## config.mk

```make
export PLATFORM = asap7
export DESIGN_NAME = dac_serial_rx
export DESIGN_NICKNAME = d
export VERILOG_FILES = /design/src/rtl/dac_serial_rx_pkg.sv /design/src/rtl/dac_serial_rx_sync_edge.sv /design/src/rtl/dac_serial_rx.sv
export SDC_FILE = /design/constraint.sdc
export NUM_CORES = 1
export LEC_CHECK = 0
export ABC_AREA = 1
export BUFFER_PORTS_ARGS = -buffer_cell BUFx2_ASAP7_75t_R
export CAP_MARGIN = 15
export CORE_UTILIZATION = 55
export CORNER = BC
export DETAILED_ROUTE_END_ITERATION = 12
export GPL_TIMING_DRIVEN = 0
export PLACE_DENSITY = 0.87
export SETUP_SLACK_MARGIN = 50.0
export SLEW_MARGIN = 20
export SYNTH_ARGS = -nofsm -noshare
export SYNTH_HDL_FRONTEND = slang
export SYNTH_HIERARCHICAL = 1
export SYNTH_MINIMUM_KEEP_SIZE = 0
export SYNTH_SLANG_ARGS = --single-unit
```

## constraint.sdc

```tcl
# times in ps, capacitances in fF
create_clock -name mclk -period 380 [get_ports mclk]
set_input_delay 38 -clock mclk [delete_from_list [all_inputs] [get_ports mclk]]
set_output_delay 38 -clock mclk [all_outputs]
set_load 5 [all_outputs]
```

## src/rtl/dac_serial_rx_pkg.sv

```systemverilog
// Shared constants for the DAC serial responder: frame layout, command codes,
// FSM state encoding and software-control bit positions.
package dac_serial_rx_pkg;

    localparam int FRAME_NBIT = 24;
    localparam int CNT_NBIT   = 5;
    localparam logic [CNT_NBIT-1:0] FRAME_CNT = CNT_NBIT'(FRAME_NBIT);

    typedef enum logic [2:0] {
        CMD_NOP    = 3'b000,
        CMD_RG     = 3'b001,
        CMD_CTRL   = 3'b010,
        CMD_CLR    = 3'b011,
        CMD_SWCTRL = 3'b100
    } cmd_e;

    localparam logic RW_WRITE = 1'b0;
    localparam logic RW_READ  = 1'b1;

    typedef enum logic [1:0] {
        ST_IDLE   = 2'd0,
        ST_SHIFT  = 2'd1,
        ST_DECODE = 2'd2
    } state_e;

    localparam int SW_RESET_BIT = 2;
    localparam int SW_CLR_BIT   = 1;
    localparam int SW_LDAC_BIT  = 0;

endpackage

```

## src/rtl/dac_serial_rx_sync_edge.sv

```systemverilog
// N-stage synchronizer for one asynchronous input, with rise/fall pulses
// derived from the synchronized level.
module dac_serial_rx_sync_edge #(
    parameter int STAGES = 2
) (
    input  logic clk,
    input  logic rst,
    input  logic d,
    output logic q,
    output logic rise,
    output logic fall
);

    logic [STAGES-1:0] sync_q, sync_d;
    logic              prev_q, prev_d;

    always_comb begin
        sync_d = {sync_q[STAGES-2:0], d};
        prev_d = sync_q[STAGES-1];
    end

    // NOTE: non-blocking assignments let every flop sample the pre-edge value of its neighbour.
    always_ff @(posedge clk or posedge rst) begin
        if (rst) begin
            sync_q <= '0;
            prev_q <= 1'b0;
        end else begin
            sync_q <= sync_d;
            prev_q <= prev_d;
        end
    end

    assign q    = sync_q[STAGES-1];
    assign rise = sync_q[STAGES-1] & ~prev_q;
    assign fall = ~sync_q[STAGES-1] & prev_q;

endmodule

```

## src/rtl/dac_serial_rx.sv

```systemverilog
// Receiving end of the 24-bit SYNC/SCLK/SDO DAC link: decodes frames into an
// AD5791-style register file, drives the latched DAC word and shifts readback on sdo.
module dac_serial_rx
    import dac_serial_rx_pkg::*;
#(
    parameter int DATA_NBIT   = 20,
    parameter int CMD_NBIT    = 3,
    parameter int SYNC_STAGES = 2
) (
    input  logic                 mclk,
    input  logic                 rst,
    input  logic                 sclk,
    input  logic                 sync,
    input  logic                 sdi,
    input  logic                 ldac,
    input  logic                 clr,
    output logic                 sdo,
    output logic [DATA_NBIT-1:0] dac_reg,
    output logic [DATA_NBIT-1:0] ctrl_reg,
    output logic [DATA_NBIT-1:0] clr_reg,
    output logic [DATA_NBIT-1:0] dac_out,
    output logic                 dac_out_valid,
    output logic                 frame_err
);

    logic sclk_lvl, sclk_rise, sclk_fall;
    logic sync_lvl, sync_rise, sync_fall;
    logic sdi_s, sdi_rise, sdi_fall;
    logic ldac_lvl, ldac_rise, ldac_fall;
    logic clr_s, clr_rise, clr_fall;

    dac_serial_rx_sync_edge #(.STAGES(SYNC_STAGES)) u_sclk (
        .clk(mclk), .rst(rst), .d(sclk), .q(sclk_lvl), .rise(sclk_rise), .fall(sclk_fall));
    dac_serial_rx_sync_edge #(.STAGES(SYNC_STAGES)) u_sync (
        .clk(mclk), .rst(rst), .d(sync), .q(sync_lvl), .rise(sync_rise), .fall(sync_fall));
    dac_serial_rx_sync_edge #(.STAGES(SYNC_STAGES)) u_sdi (
        .clk(mclk), .rst(rst), .d(sdi), .q(sdi_s), .rise(sdi_rise), .fall(sdi_fall));
    dac_serial_rx_sync_edge #(.STAGES(SYNC_STAGES)) u_ldac (
        .clk(mclk), .rst(rst), .d(ldac), .q(ldac_lvl), .rise(ldac_rise), .fall(ldac_fall));
    dac_serial_rx_sync_edge #(.STAGES(SYNC_STAGES)) u_clr (
        .clk(mclk), .rst(rst), .d(clr), .q(clr_s), .rise(clr_rise), .fall(clr_fall));

    logic unused_edges;
    assign unused_edges = ^{sclk_lvl, sync_lvl, sdi_rise, sdi_fall, ldac_lvl, ldac_fall, clr_fall};

    state_e                state_q, state_d;
    logic [CNT_NBIT-1:0]   bit_cnt_q, bit_cnt_d;
    logic [FRAME_NBIT-1:0] shift_q, shift_d;
    logic [FRAME_NBIT-1:0] rb_q, rb_d;
    logic [DATA_NBIT-1:0]  dac_reg_q, dac_reg_d, ctrl_reg_q, ctrl_reg_d;
    logic [DATA_NBIT-1:0]  clr_reg_q, clr_reg_d, dac_out_q, dac_out_d;
    logic                  valid_q, valid_d, err_q, err_d, pend_q, pend_d;

    logic                  frame_rw;
    logic [CMD_NBIT-1:0]   frame_cmd;
    logic [DATA_NBIT-1:0]  frame_data;

    assign frame_rw   = shift_q[FRAME_NBIT-1];
    assign frame_cmd  = shift_q[FRAME_NBIT-2 -: CMD_NBIT];
    assign frame_data = shift_q[DATA_NBIT-1:0];

    always_comb begin
        // NOTE: every target gets a default first so no path can infer a latch.
        state_d    = state_q;
        bit_cnt_d  = bit_cnt_q;
        shift_d    = shift_q;
        rb_d       = rb_q;
        dac_reg_d  = dac_reg_q;
        ctrl_reg_d = ctrl_reg_q;
        clr_reg_d  = clr_reg_q;
        dac_out_d  = dac_out_q;
        valid_d    = 1'b0;
        err_d      = 1'b0;
        pend_d     = 1'b0;

        // Pin-driven output update; clr level wins over an ldac edge.
        if (clr_s) begin
            dac_out_d = clr_reg_q;
            valid_d   = clr_rise;
        end else if (ldac_rise) begin
            dac_out_d = dac_reg_q;
            valid_d   = 1'b1;
        end

        case (state_q)
            ST_IDLE: begin
                if (sync_rise || pend_q) begin
                    state_d   = ST_SHIFT;
                    bit_cnt_d = '0;
                    shift_d   = '0;
                end
            end
            ST_SHIFT: begin
                if (sclk_fall) begin
                    shift_d = {shift_q[FRAME_NBIT-2:0], sdi_s};
                    if (bit_cnt_q != '1) bit_cnt_d = bit_cnt_q + 1'b1;
                end
                if (sclk_rise) rb_d = {rb_q[FRAME_NBIT-2:0], 1'b0};
                if (sync_fall) begin
                    if (bit_cnt_q == FRAME_CNT) begin
                        state_d = ST_DECODE;
                    end else begin
                        state_d = ST_IDLE;
                        err_d   = 1'b1;
                    end
                end
            end
            ST_DECODE: begin
                state_d = ST_IDLE;
                pend_d  = sync_rise;
                if (frame_rw == RW_WRITE) begin
                    rb_d = '0;
                    case (cmd_e'(frame_cmd))
                        CMD_RG:   dac_reg_d  = frame_data;
                        CMD_CTRL: ctrl_reg_d = frame_data;
                        CMD_CLR:  clr_reg_d  = frame_data;
                        CMD_SWCTRL: begin
                            if (frame_data[SW_RESET_BIT]) begin
                                dac_reg_d  = '0;
                                ctrl_reg_d = '0;
                                clr_reg_d  = '0;
                                dac_out_d  = '0;
                                valid_d    = 1'b1;
                            end else if (frame_data[SW_CLR_BIT]) begin
                                dac_out_d = clr_reg_q;
                                valid_d   = 1'b1;
                            end else if (frame_data[SW_LDAC_BIT]) begin
                                dac_out_d = dac_reg_q;
                                valid_d   = 1'b1;
                            end
                        end
                        default: ;
                    endcase
                end else begin
                    case (cmd_e'(frame_cmd))
                        CMD_RG:   rb_d = {RW_READ, frame_cmd, dac_reg_q};
                        CMD_CTRL: rb_d = {RW_READ, frame_cmd, ctrl_reg_q};
                        CMD_CLR:  rb_d = {RW_READ, frame_cmd, clr_reg_q};
                        default:  rb_d = '0;
                    endcase
                end
            end
            default: state_d = ST_IDLE;
        endcase
    end

    // NOTE: the register file is a handful of flops, so it is reset like all other state.
    always_ff @(posedge mclk or posedge rst) begin
        if (rst) begin
            state_q    <= ST_IDLE;
            bit_cnt_q  <= '0;
            shift_q    <= '0;
            rb_q       <= '0;
            dac_reg_q  <= '0;
            ctrl_reg_q <= '0;
            clr_reg_q  <= '0;
            dac_out_q  <= '0;
            valid_q    <= 1'b0;
            err_q      <= 1'b0;
            pend_q     <= 1'b0;
        end else begin
            state_q    <= state_d;
            bit_cnt_q  <= bit_cnt_d;
            shift_q    <= shift_d;
            rb_q       <= rb_d;
            dac_reg_q  <= dac_reg_d;
            ctrl_reg_q <= ctrl_reg_d;
            clr_reg_q  <= clr_reg_d;
            dac_out_q  <= dac_out_d;
            valid_q    <= valid_d;
            err_q      <= err_d;
            pend_q     <= pend_d;
        end
    end

    assign sdo           = rb_q[FRAME_NBIT-1];
    assign dac_reg       = dac_reg_q;
    assign ctrl_reg      = ctrl_reg_q;
    assign clr_reg       = clr_reg_q;
    assign dac_out       = dac_out_q;
    assign dac_out_valid = valid_q;
    assign frame_err     = err_q;

endmodule

```

==> results of run 1 <==
placed cells by master (no fill, tap or decap), drive strengths merged, types with 5 or more instances in the layout:
master,count
NOR2,60
NAND2,236
TIEHI,152
AND3,24
OA21,24
AOI21,61
OR4,24
INV,136
AND2,34
AO21,42
DFFASRHQN,152
BUF,199
CKINVDC,5
NAND3,40
OAI21,137
what timing repair did:
action | 4_1_cts | 5_1_grt
hold buffers | 18 | 0
setup buffers | 0 | 0
hold endpoints to repair | 29 | 0
area by class of cell:
cell class	count	area share (%)
tie cells	152	4.00
repair buffers	110	5.27
plain buffers	72	3.72
multi-input cells	688	43.2
flip-flops and latches	152	34.6
inverters	126	3.54
clock buffers	17	2.02
clock inverters	15	1.57
well taps	118	2.07
worst paths after layout:
| path | cells after the start | startpoint | end |
|---|---|---|---|
| setup reg to reg | 6 | state_q[0] | shift_q[14] |
| max in group asynchronous | 5 | rst | dac_out[18] |
| hold / removal | 4 | sclk | u_sclk/sync_q[0] |
| hold reg to reg | 1 | u_sync/sync_q[0] | u_sync/sync_q[1] |
| min in group asynchronous | 4 | rst | pend_q |
| setup / recovery | 6 | state_q[0] | shift_q[14] |
report_power, final:
group          switching, mW  internal [mW]
Clock                  0.285          0.280
Combinational          0.321          0.178
Sequential            0.0447          0.495
stage by stage:
step	cells	setup WS (ps)	setup TNS [ps]
after CTS	1450	169	0
final	1450	163	0
after detailed placement	1400	172	0
after floorplan	1190	84.5	0
after global placement	1397	-13.1	-1150
after global routing	1450	159	0
per-layer routing:
layer / GRT usage [%] / vias to the layer above / wire [um]
M1: - / 3723 / -
M7: 0 / - / 0
M6: 0 / 0 / 0
M3: 25.0 / 778 / 1620
M5: 1.79 / 0 / 39
M2: 27.8 / 5677 / 1040
M4: 2.23 / 55 / 391
critical path: stages (launching register included):
cell	delay (ps)
DFFASRHQNx1	54
BUFx2	31
OA21x2	23
NAND2x2	19
INVx2	19
BUFx2	32
OAI21x1	14
==> metrics, run 1 <==
CTS buffer count 17; Synth Warn # 37; Row Count 59; Top Registers rb_q x24, shift_q x24; IO Count 90; Finished Core Util 65.3%; multi-input logic area between 70 and 80 um^2; Avg WL per Cell between 2 and 2.5 um; via/cell ratio 7.06; clock-pin slew on the worst setup and hold paths around 17 ps; post-route clock period utilization 57.0%; DRC 0; share of layout cells above drive strength 1 approximately a quarter; Final Cell Area 166 um^2; Placed Area roughly 160 um^2; Clock Tree Root BUFx4; Slew @ Worst Pin 85.3 ps; worst-case clock buffer depth 2; Initial Utilization a little under three fifths; Routed Antenna Nets 0; register area 57.6 um^2; DRT Wirelength just over 3000 um; fillers 1,186; Resize count post-CTS 0; final setup skew approximately 5 ps; die area around 330 um^2; Buffers on Ports 89; Clk Latency, worst-skew pair roughly 64 ps; run status completed; chip height about 18 um; GRT Resource Usage Total a little under an eighth; critical path class reg2reg; Startpoint Class register; Area Growth Syn to Fin 17.3%; mapped cell area about 140 um^2; via count 10,233; Tmin final between 200 and 250 ps; WHS 6.60 ps; max-slew violations 0; Tot Pwr about 1.6 mW; max cap viols 0; total grt overflow 0; CTS tree done; Clock Sinks around 150; Detailed Place HPWL ~2400 um; nets ~1,300; number of global-route vias before repair 9,314; RD Place Congestion 0.595; starting DRC count in detailed routing ~180; Max Fclk roughly 4.6 GHz; first-pass GRT wire length 4850 um; Power Dens Cells ~9600 nW/um^2; Worst setup EP type register; largest net degree at the start of global routing approximately 50; antenna diode count 0; Pre-antenna DRT Iters 4; Post-Syn Instances 1,044; Mean Syn Cell Area 0.136 um^2; CP Max Fanout 10; Worst Path Arrival between 200 and 300 ps; Req. time, crit path 427 ps; H-tree Lvls 4; hold crit path type in2reg; Die X 18.1 um; final hold violation count 0; Static Leak slightly below 90 nW; unrepaired setup endpoints after global routing no; Final setup violation count 0; Relative slew margins roughly three quarters; r2r setup slk 163 ps; worst IR drop on VDD about 4 mV; Core Box Area ~250 um^2
Note: power is estimated with default switching activity, not from simulation.
==> inputs of run 2 (changes only) <==
==> constraint.sdc (replaced) <==
# times in ps, capacitances in fF
create_clock -name mclk -period 210 [get_ports mclk]
set_input_delay 21 -clock mclk [delete_from_list [all_inputs] [get_ports mclk]]
set_output_delay 21 -clock mclk [all_outputs]
set_load 5 [all_outputs]
==> run 2 against run 1 <==
Net effect: total power rose by 95%; sequential power rose by 80%; critical path depth rose by 3; final cell count rose by 15%; clock skew fell by 0.18 ps; first-iteration DRC count rose by 42%; critical path type unchanged; largest power group is now combinational logic.
==> metrics, run 2 (synthesis gave the netlist of run 1 again) <==
post-route clock period utilization 97.1% (+40 points); M4 wire len 622 um (+59%); Slew @ Worst Pin 108 ps (+22.9 ps); Top Registers rb_q x24, shift_q x24; GRT Resource Usage Total 13.9% (+2.3 points); worst-case clock buffer depth 2 (unchanged); CP max stage delay 49 ps (-5 ps); H-tree Lvls 4 (unchanged); clock-pin slew on the worst setup and hold paths 15 ps (-2 ps); Final setup violation count 0 (unchanged); critical path class reg2reg; Row Count 59 (unchanged); R2R Path End ctrl_reg[19]; crit-path cells INVx2, AND3x1, BUFx3, OAI21x1, BUFx6f, NOR2x2, BUFx6f, NAND2x1, NAND2x1; max-slew violations 0 (unchanged); DR WL M3 2330 um (+44%); Initial Utilization 55.7% (unchanged); Clk Latency, worst-skew pair 66 ps (+2 ps); Avg WL per Cell 2.56 um (+20%); Setup TNS 0 ps (unchanged); Worst R2R Path Depth 9 (+3); Max Fclk 4.90 GHz (+6.1%); starting DRC count in detailed routing 261 (+42%); Relative slew margins 66.2% (-7.1 points); Power Dens Cells 15,800 nW/um^2 (+64%); final setup skew 4.82 ps (-0.183 ps); run status completed; via/cell ratio 7.33 (+3.9%); CP top delay family buffers and inverters; Clock Sinks 152 (unchanged); largest net degree at the start of global routing 52 (+6.1%); unrepaired setup endpoints after global routing yes; Critical path buffers and inverters 4 (+1); RR Startpoint state_q[1]; antenna diode count 0 (unchanged); RD Place Congestion 0.592 (-0.54%); Clock Tree Root BUFx4; Detailed Place HPWL 2330 um (-1.1%); IO Count 90 (unchanged); die area 326 um^2 (unchanged); hold crit path type in2reg; Req. time, crit path 258 ps (-169 ps); DRT Wirelength 4270 um (+38%); fillers 892 (-25%); Startpoint Class register; Core Box Area 255 um^2 (unchanged); min-delay src sync; Routed Antenna Nets 0 (unchanged); CTS buffer count 17 (unchanged); most frequent cells in the layout BUFx3, NAND2x1, DFFASRHQNx1, TIEHIx1, OAI21x1; CTS tree done; Worst Path Arrival 252 ps (-11 ps); Pre-antenna DRT Iters 4 (unchanged); Die X 18.1 um (unchanged); Tmin final 204 ps (-12.5 ps); final hold violation count 0 (unchanged); worst IR drop on VDD 8.96 mV (+120%); nets 1,547 (+17%); r2r setup slk 6 ps (-157 ps); via count 12,256 (+20%); Area Growth Syn to Fin 38.8%; share of layout cells above drive strength 1 41.2% (+17 points); DRC 0 (unchanged); slowest CP cell DFFASRHQNx1; number of global-route vias before repair 10,755 (+15%); Worst Hold Endpoint u_sync/sync_q[0]; commonest non-fill, non-tap cell in the layout BUFx3; CP Max Fanout 5 (-5); Tot Pwr 3.12 mW (+95%); hold depth 5 (+1); Worst setup EP type register; Static Leak 134 nW (+51%); chip height 18.1 um (unchanged); first-pass GRT wire length 5730 um (+18%); total grt overflow 0 (unchanged); max cap viols 0 (unchanged); Buffers on Ports 89 (unchanged); M2 wire length 1200 um (+15%)
[run 2: cell types whose count changed in the layout (fill, tap and decap cells not counted), sizes merged]
cell | before | now
CKINVDC | 5 | 3
BUF | 199 | 421
INV | 136 | 137
[run 2: worst max path at each step]
stage / from / end / slack (ps) / cells past startpoint
3_3_place_gp: rst / dac_out[14] / -7 / 2
4_1_cts: state_q[1] / clr_reg[19] / 9 / 9
3_5_place_dp: shift_q[20] / clr_reg[5] / 4 / 8
6_report: state_q[1] / ctrl_reg[19] / 6 / 9
2_1_floorplan: shift_q[20] / clr_reg[13] / 25 / 8
5_1_grt: state_q[1] / clr_reg[9] / -2 / 9
[run 2: layer usage]
| layer | GRT usage [%] | share of wire, % | vias to the layer above |
|---|---|---|---|
| M1 | - | - | 4165 |
| M2 | 31.7 | 28 | 6615 |
| M3 | 30.4 | 55 | 1330 |
| M5 | 2.64 | 2.6 | 2 |
| M4 | 3.13 | 15 | 144 |
| M7 | 0 | 0 | - |
| M6 | 0 | 0.047 | 0 |
[run 2: per-stage QoR]
step	cell area [um^2]	hold slack [ps]	cells	setup slack, ps	utilization, %
2_1_floorplan	151	7.89	1190	24.9	-
3_3_place_gp	161	22.1	1397	-6.63	63.2
3_5_place_dp	161	22.1	1399	4.43	63.4
4_1_cts	187	0.708	1599	8.90	73.4
5_1_grt	197	0.0982	1671	-1.90	77.3
6_report	197	1.89	1671	6.03	77.3
[run 2: what timing repair did]
| action | CTS | global route |
|---|---|---|
| resized for setup | 222 | 116 |
| pin swaps | 28 | 40 |
| setup endpoints to repair | 194 | 196 |
| hold buffers | 24 | 2 |
| gates cloned | 17 | 3 |
| hold endpoints to repair | 58 | 2 |
| setup buffers | 127 | 67 |
[run 2: where the power goes]
group	total, mW	switching, mW	internal (mW)
sequential	0.972	0.0776	0.895
combinational	1.11	0.667	0.443
clock	1.04	0.517	0.520
total	3.12	1.26	1.86
[run 2: worst min-delay path: cells and delay by family]
family | cells | cell delay [ps]
buf+inv | 5 | 58
[run 2: cell type report]
class                   count  area, um^2  area share (%)
multi-input cells         688        74.7            37.9
flip-flops and latches    152        57.6            29.3
repair buffers            331        32.7            16.6
plain buffers              72        9.46            4.81
inverters                 126        6.78            3.44
tie cells                 152        6.65            3.38
clock buffers              18        3.54            1.80
well taps                 118        3.44            1.75
clock inverters            14        2.00            1.01
==> inputs of run 3 (changes only) <==
--- a/config.mk
+++ b/config.mk
@@ -8,12 +8,14 @@
 export ABC_AREA = 1
 export BUFFER_PORTS_ARGS = -buffer_cell BUFx2_ASAP7_75t_R
 export CAP_MARGIN = 15
+export CORE_MARGIN = 2.5
 export CORE_UTILIZATION = 55
 export CORNER = BC
 export DETAILED_ROUTE_END_ITERATION = 12
+export GPL_ROUTABILITY_DRIVEN = 0
 export GPL_TIMING_DRIVEN = 0
 export PLACE_DENSITY = 0.87
-export SETUP_SLACK_MARGIN = 50.0
+export SETUP_SLACK_MARGIN = 30.0
 export SLEW_MARGIN = 20
 export SYNTH_ARGS = -nofsm -noshare
 export SYNTH_HDL_FRONTEND = slang
==> run 3 against run 2 <==
Net effect: via count decreased by 14%; largest cell class unchanged; critical path type unchanged; clock power fell by 4%; die area rose by 36%; worst setup slack got worse by 1.6 ps.
==> metrics, run 3 (synthesis gave the netlist of run 1 again) <==
Detailed Place HPWL 2480 um (+6.5%); critical path class reg2reg; chip height 21.1 um (+17%); Power Dens Cells 16,800 nW/um^2 (+6.1%); M4 wire len 514 um (-17%); clock-pin slew on the worst setup and hold paths 15 ps (about the same); DRT Wirelength 3420 um (-20%); Buffers on Ports 89 (unchanged); Core Box Area 250 um^2 (-1.7%); Tmin final 206 ps (+1.55 ps); max cap viols 0 (unchanged); r2r setup slk 4 ps (-2 ps); share of layout cells above drive strength 1 30.9% (-10 points); Clock Sinks 152 (unchanged); Slew @ Worst Pin 105 ps (-2.73 ps); largest net degree at the start of global routing 51 (-1.9%); CP Max Fanout 10 (+5); final hold violation count 0 (unchanged); H-tree Lvls 4 (unchanged); Initial Utilization 56.6% (+0.96 points); Setup TNS 0 ps (unchanged); CTS tree done; number of global-route vias before repair 9,564 (-11%); die area 443 um^2 (+36%); worst IR drop on VDD 7.64 mV (-15%); DR top layer M5; commonest non-fill, non-tap cell in the layout NAND2x1; M2 wire length 1070 um (-11%); Top Registers rb_q x24, shift_q x24; Row Count 58 (-1.7%); Finished Core Util 69.8% (-7.5 points); Tot Pwr 2.94 mW (-5.8%); antenna diode count 0 (unchanged); unrepaired setup endpoints after global routing yes; CTS buffer count 17 (unchanged); Relative slew margins 67.0% (+0.85 points); worst-case clock buffer depth 2 (unchanged); nets 1,377 (-11%); via/cell ratio 7.06 (-3.7%); Final setup violation count 0 (unchanged); Placed Cells 1,397 (-0.14%); post-route clock period utilization 97.9% (+0.74 points); GRT Resource Usage Total 9.14% (-4.8 points); run status completed; first-pass GRT wire length 5180 um (-9.6%); Worst setup EP type register; max-slew violations 0 (unchanged); hold crit path type in2reg; Req. time, crit path 257 ps (about the same); Routed Antenna Nets 0 (unchanged); IO Count 90 (unchanged); Static Leak 102 nW (-23%); starting DRC count in detailed routing 283 (+8.4%); DR WL M3 1760 um (-25%); Max Fclk 4.87 GHz (-0.75%); Final Non-Filler Cells 1,499 (-10%); Clock Tree Root BUFx4; Startpoint Class register; Die X 21.1 um (+17%); DRC 0 (unchanged); Area Growth Syn to Fin 23.2%; Worst Path Arrival 253 ps (about the same); via count 10,584 (-14%); Clk Latency, worst-skew pair 65 ps (about the same); most frequent cells in the layout NAND2x1, DFFASRHQNx1, TIEHIx1; WHS 3.64 ps (+1.75 ps); Avg WL per Cell 2.28 um (-11%); Pre-antenna DRT Iters 4 (unchanged); final setup skew 5.89 ps (+1.08 ps); total grt overflow 0 (unchanged)
==> run 3: layout make-up <==
type                    instances  area, um^2
plain buffers                  72        8.24
clock buffers                  18        3.44
clock inverters                14        1.82
fillers                      1149        75.6
inverters                     126        6.27
multi-input cells             688        73.9
flip-flops and latches        152        57.6
well taps                     116        3.38
tie cells                     152        6.65
repair buffers                161        13.4
==> run 3: report_power, final <==
group,switching (mW),internal (mW),total (mW)
clock,0.499,0.505,1.00
combinational,0.605,0.355,0.960
sequential,0.0795,0.895,0.975
==> run 3: path summary, 6_finish.rpt <==
kind | start | endpoint | depth (start not counted)
setup / recovery | shift_q[20] | clr_reg[18] | 8
hold / removal | ldac | u_ldac/sync_q[0] | 5
setup reg to reg | shift_q[20] | clr_reg[18] | 8
hold reg to reg | u_sdi/sync_q[0] | u_sdi/sync_q[1] | 1
max in group asynchronous | rst | rb_q[16] | 6
min in group asynchronous | rst | u_sync/sync_q[1] | 5
==> run 3: critical path: stages (launching register included) <==
cell         delay, ps
DFFASRHQNx1         49
BUFx6f              23
NOR2x2              16
NAND2x2             16
AND2x4              23
NOR2x2              18
BUFx6f              22
NAND2x2              7
NAND2x1              8
==> run 3: metal layers <==
layer | track usage (%) | up-vias
M7 | 0 | -
M6 | 0 | 0
M5 | 1.60 | 0
M4 | 2.90 | 73
M3 | 19.3 | 837
M2 | 20.5 | 5849
M1 | - | 3825
==> run 3: timing repair <==
| item | 4_1_cts | 5_1_grt |
|---|---|---|
| hold buffers | 24 | 3 |
| gates resized for setup | 76 | 49 |
| cloned | 5 | 4 |
| setup endpoints to repair | 147 | 126 |
| setup buffers | 19 | 15 |
| endpoints found under the hold margin | 60 | 3 |
| pin swaps | 5 | 22 |
==> run 3: per-stage QoR <==
step	area, um^2	setup WS (ps)
after floorplan	149	25.0
after global placement	159	-9.74
after detailed placement	160	4.81
after CTS	171	9.14
after global routing	175	-0.0804
final	175	4.48
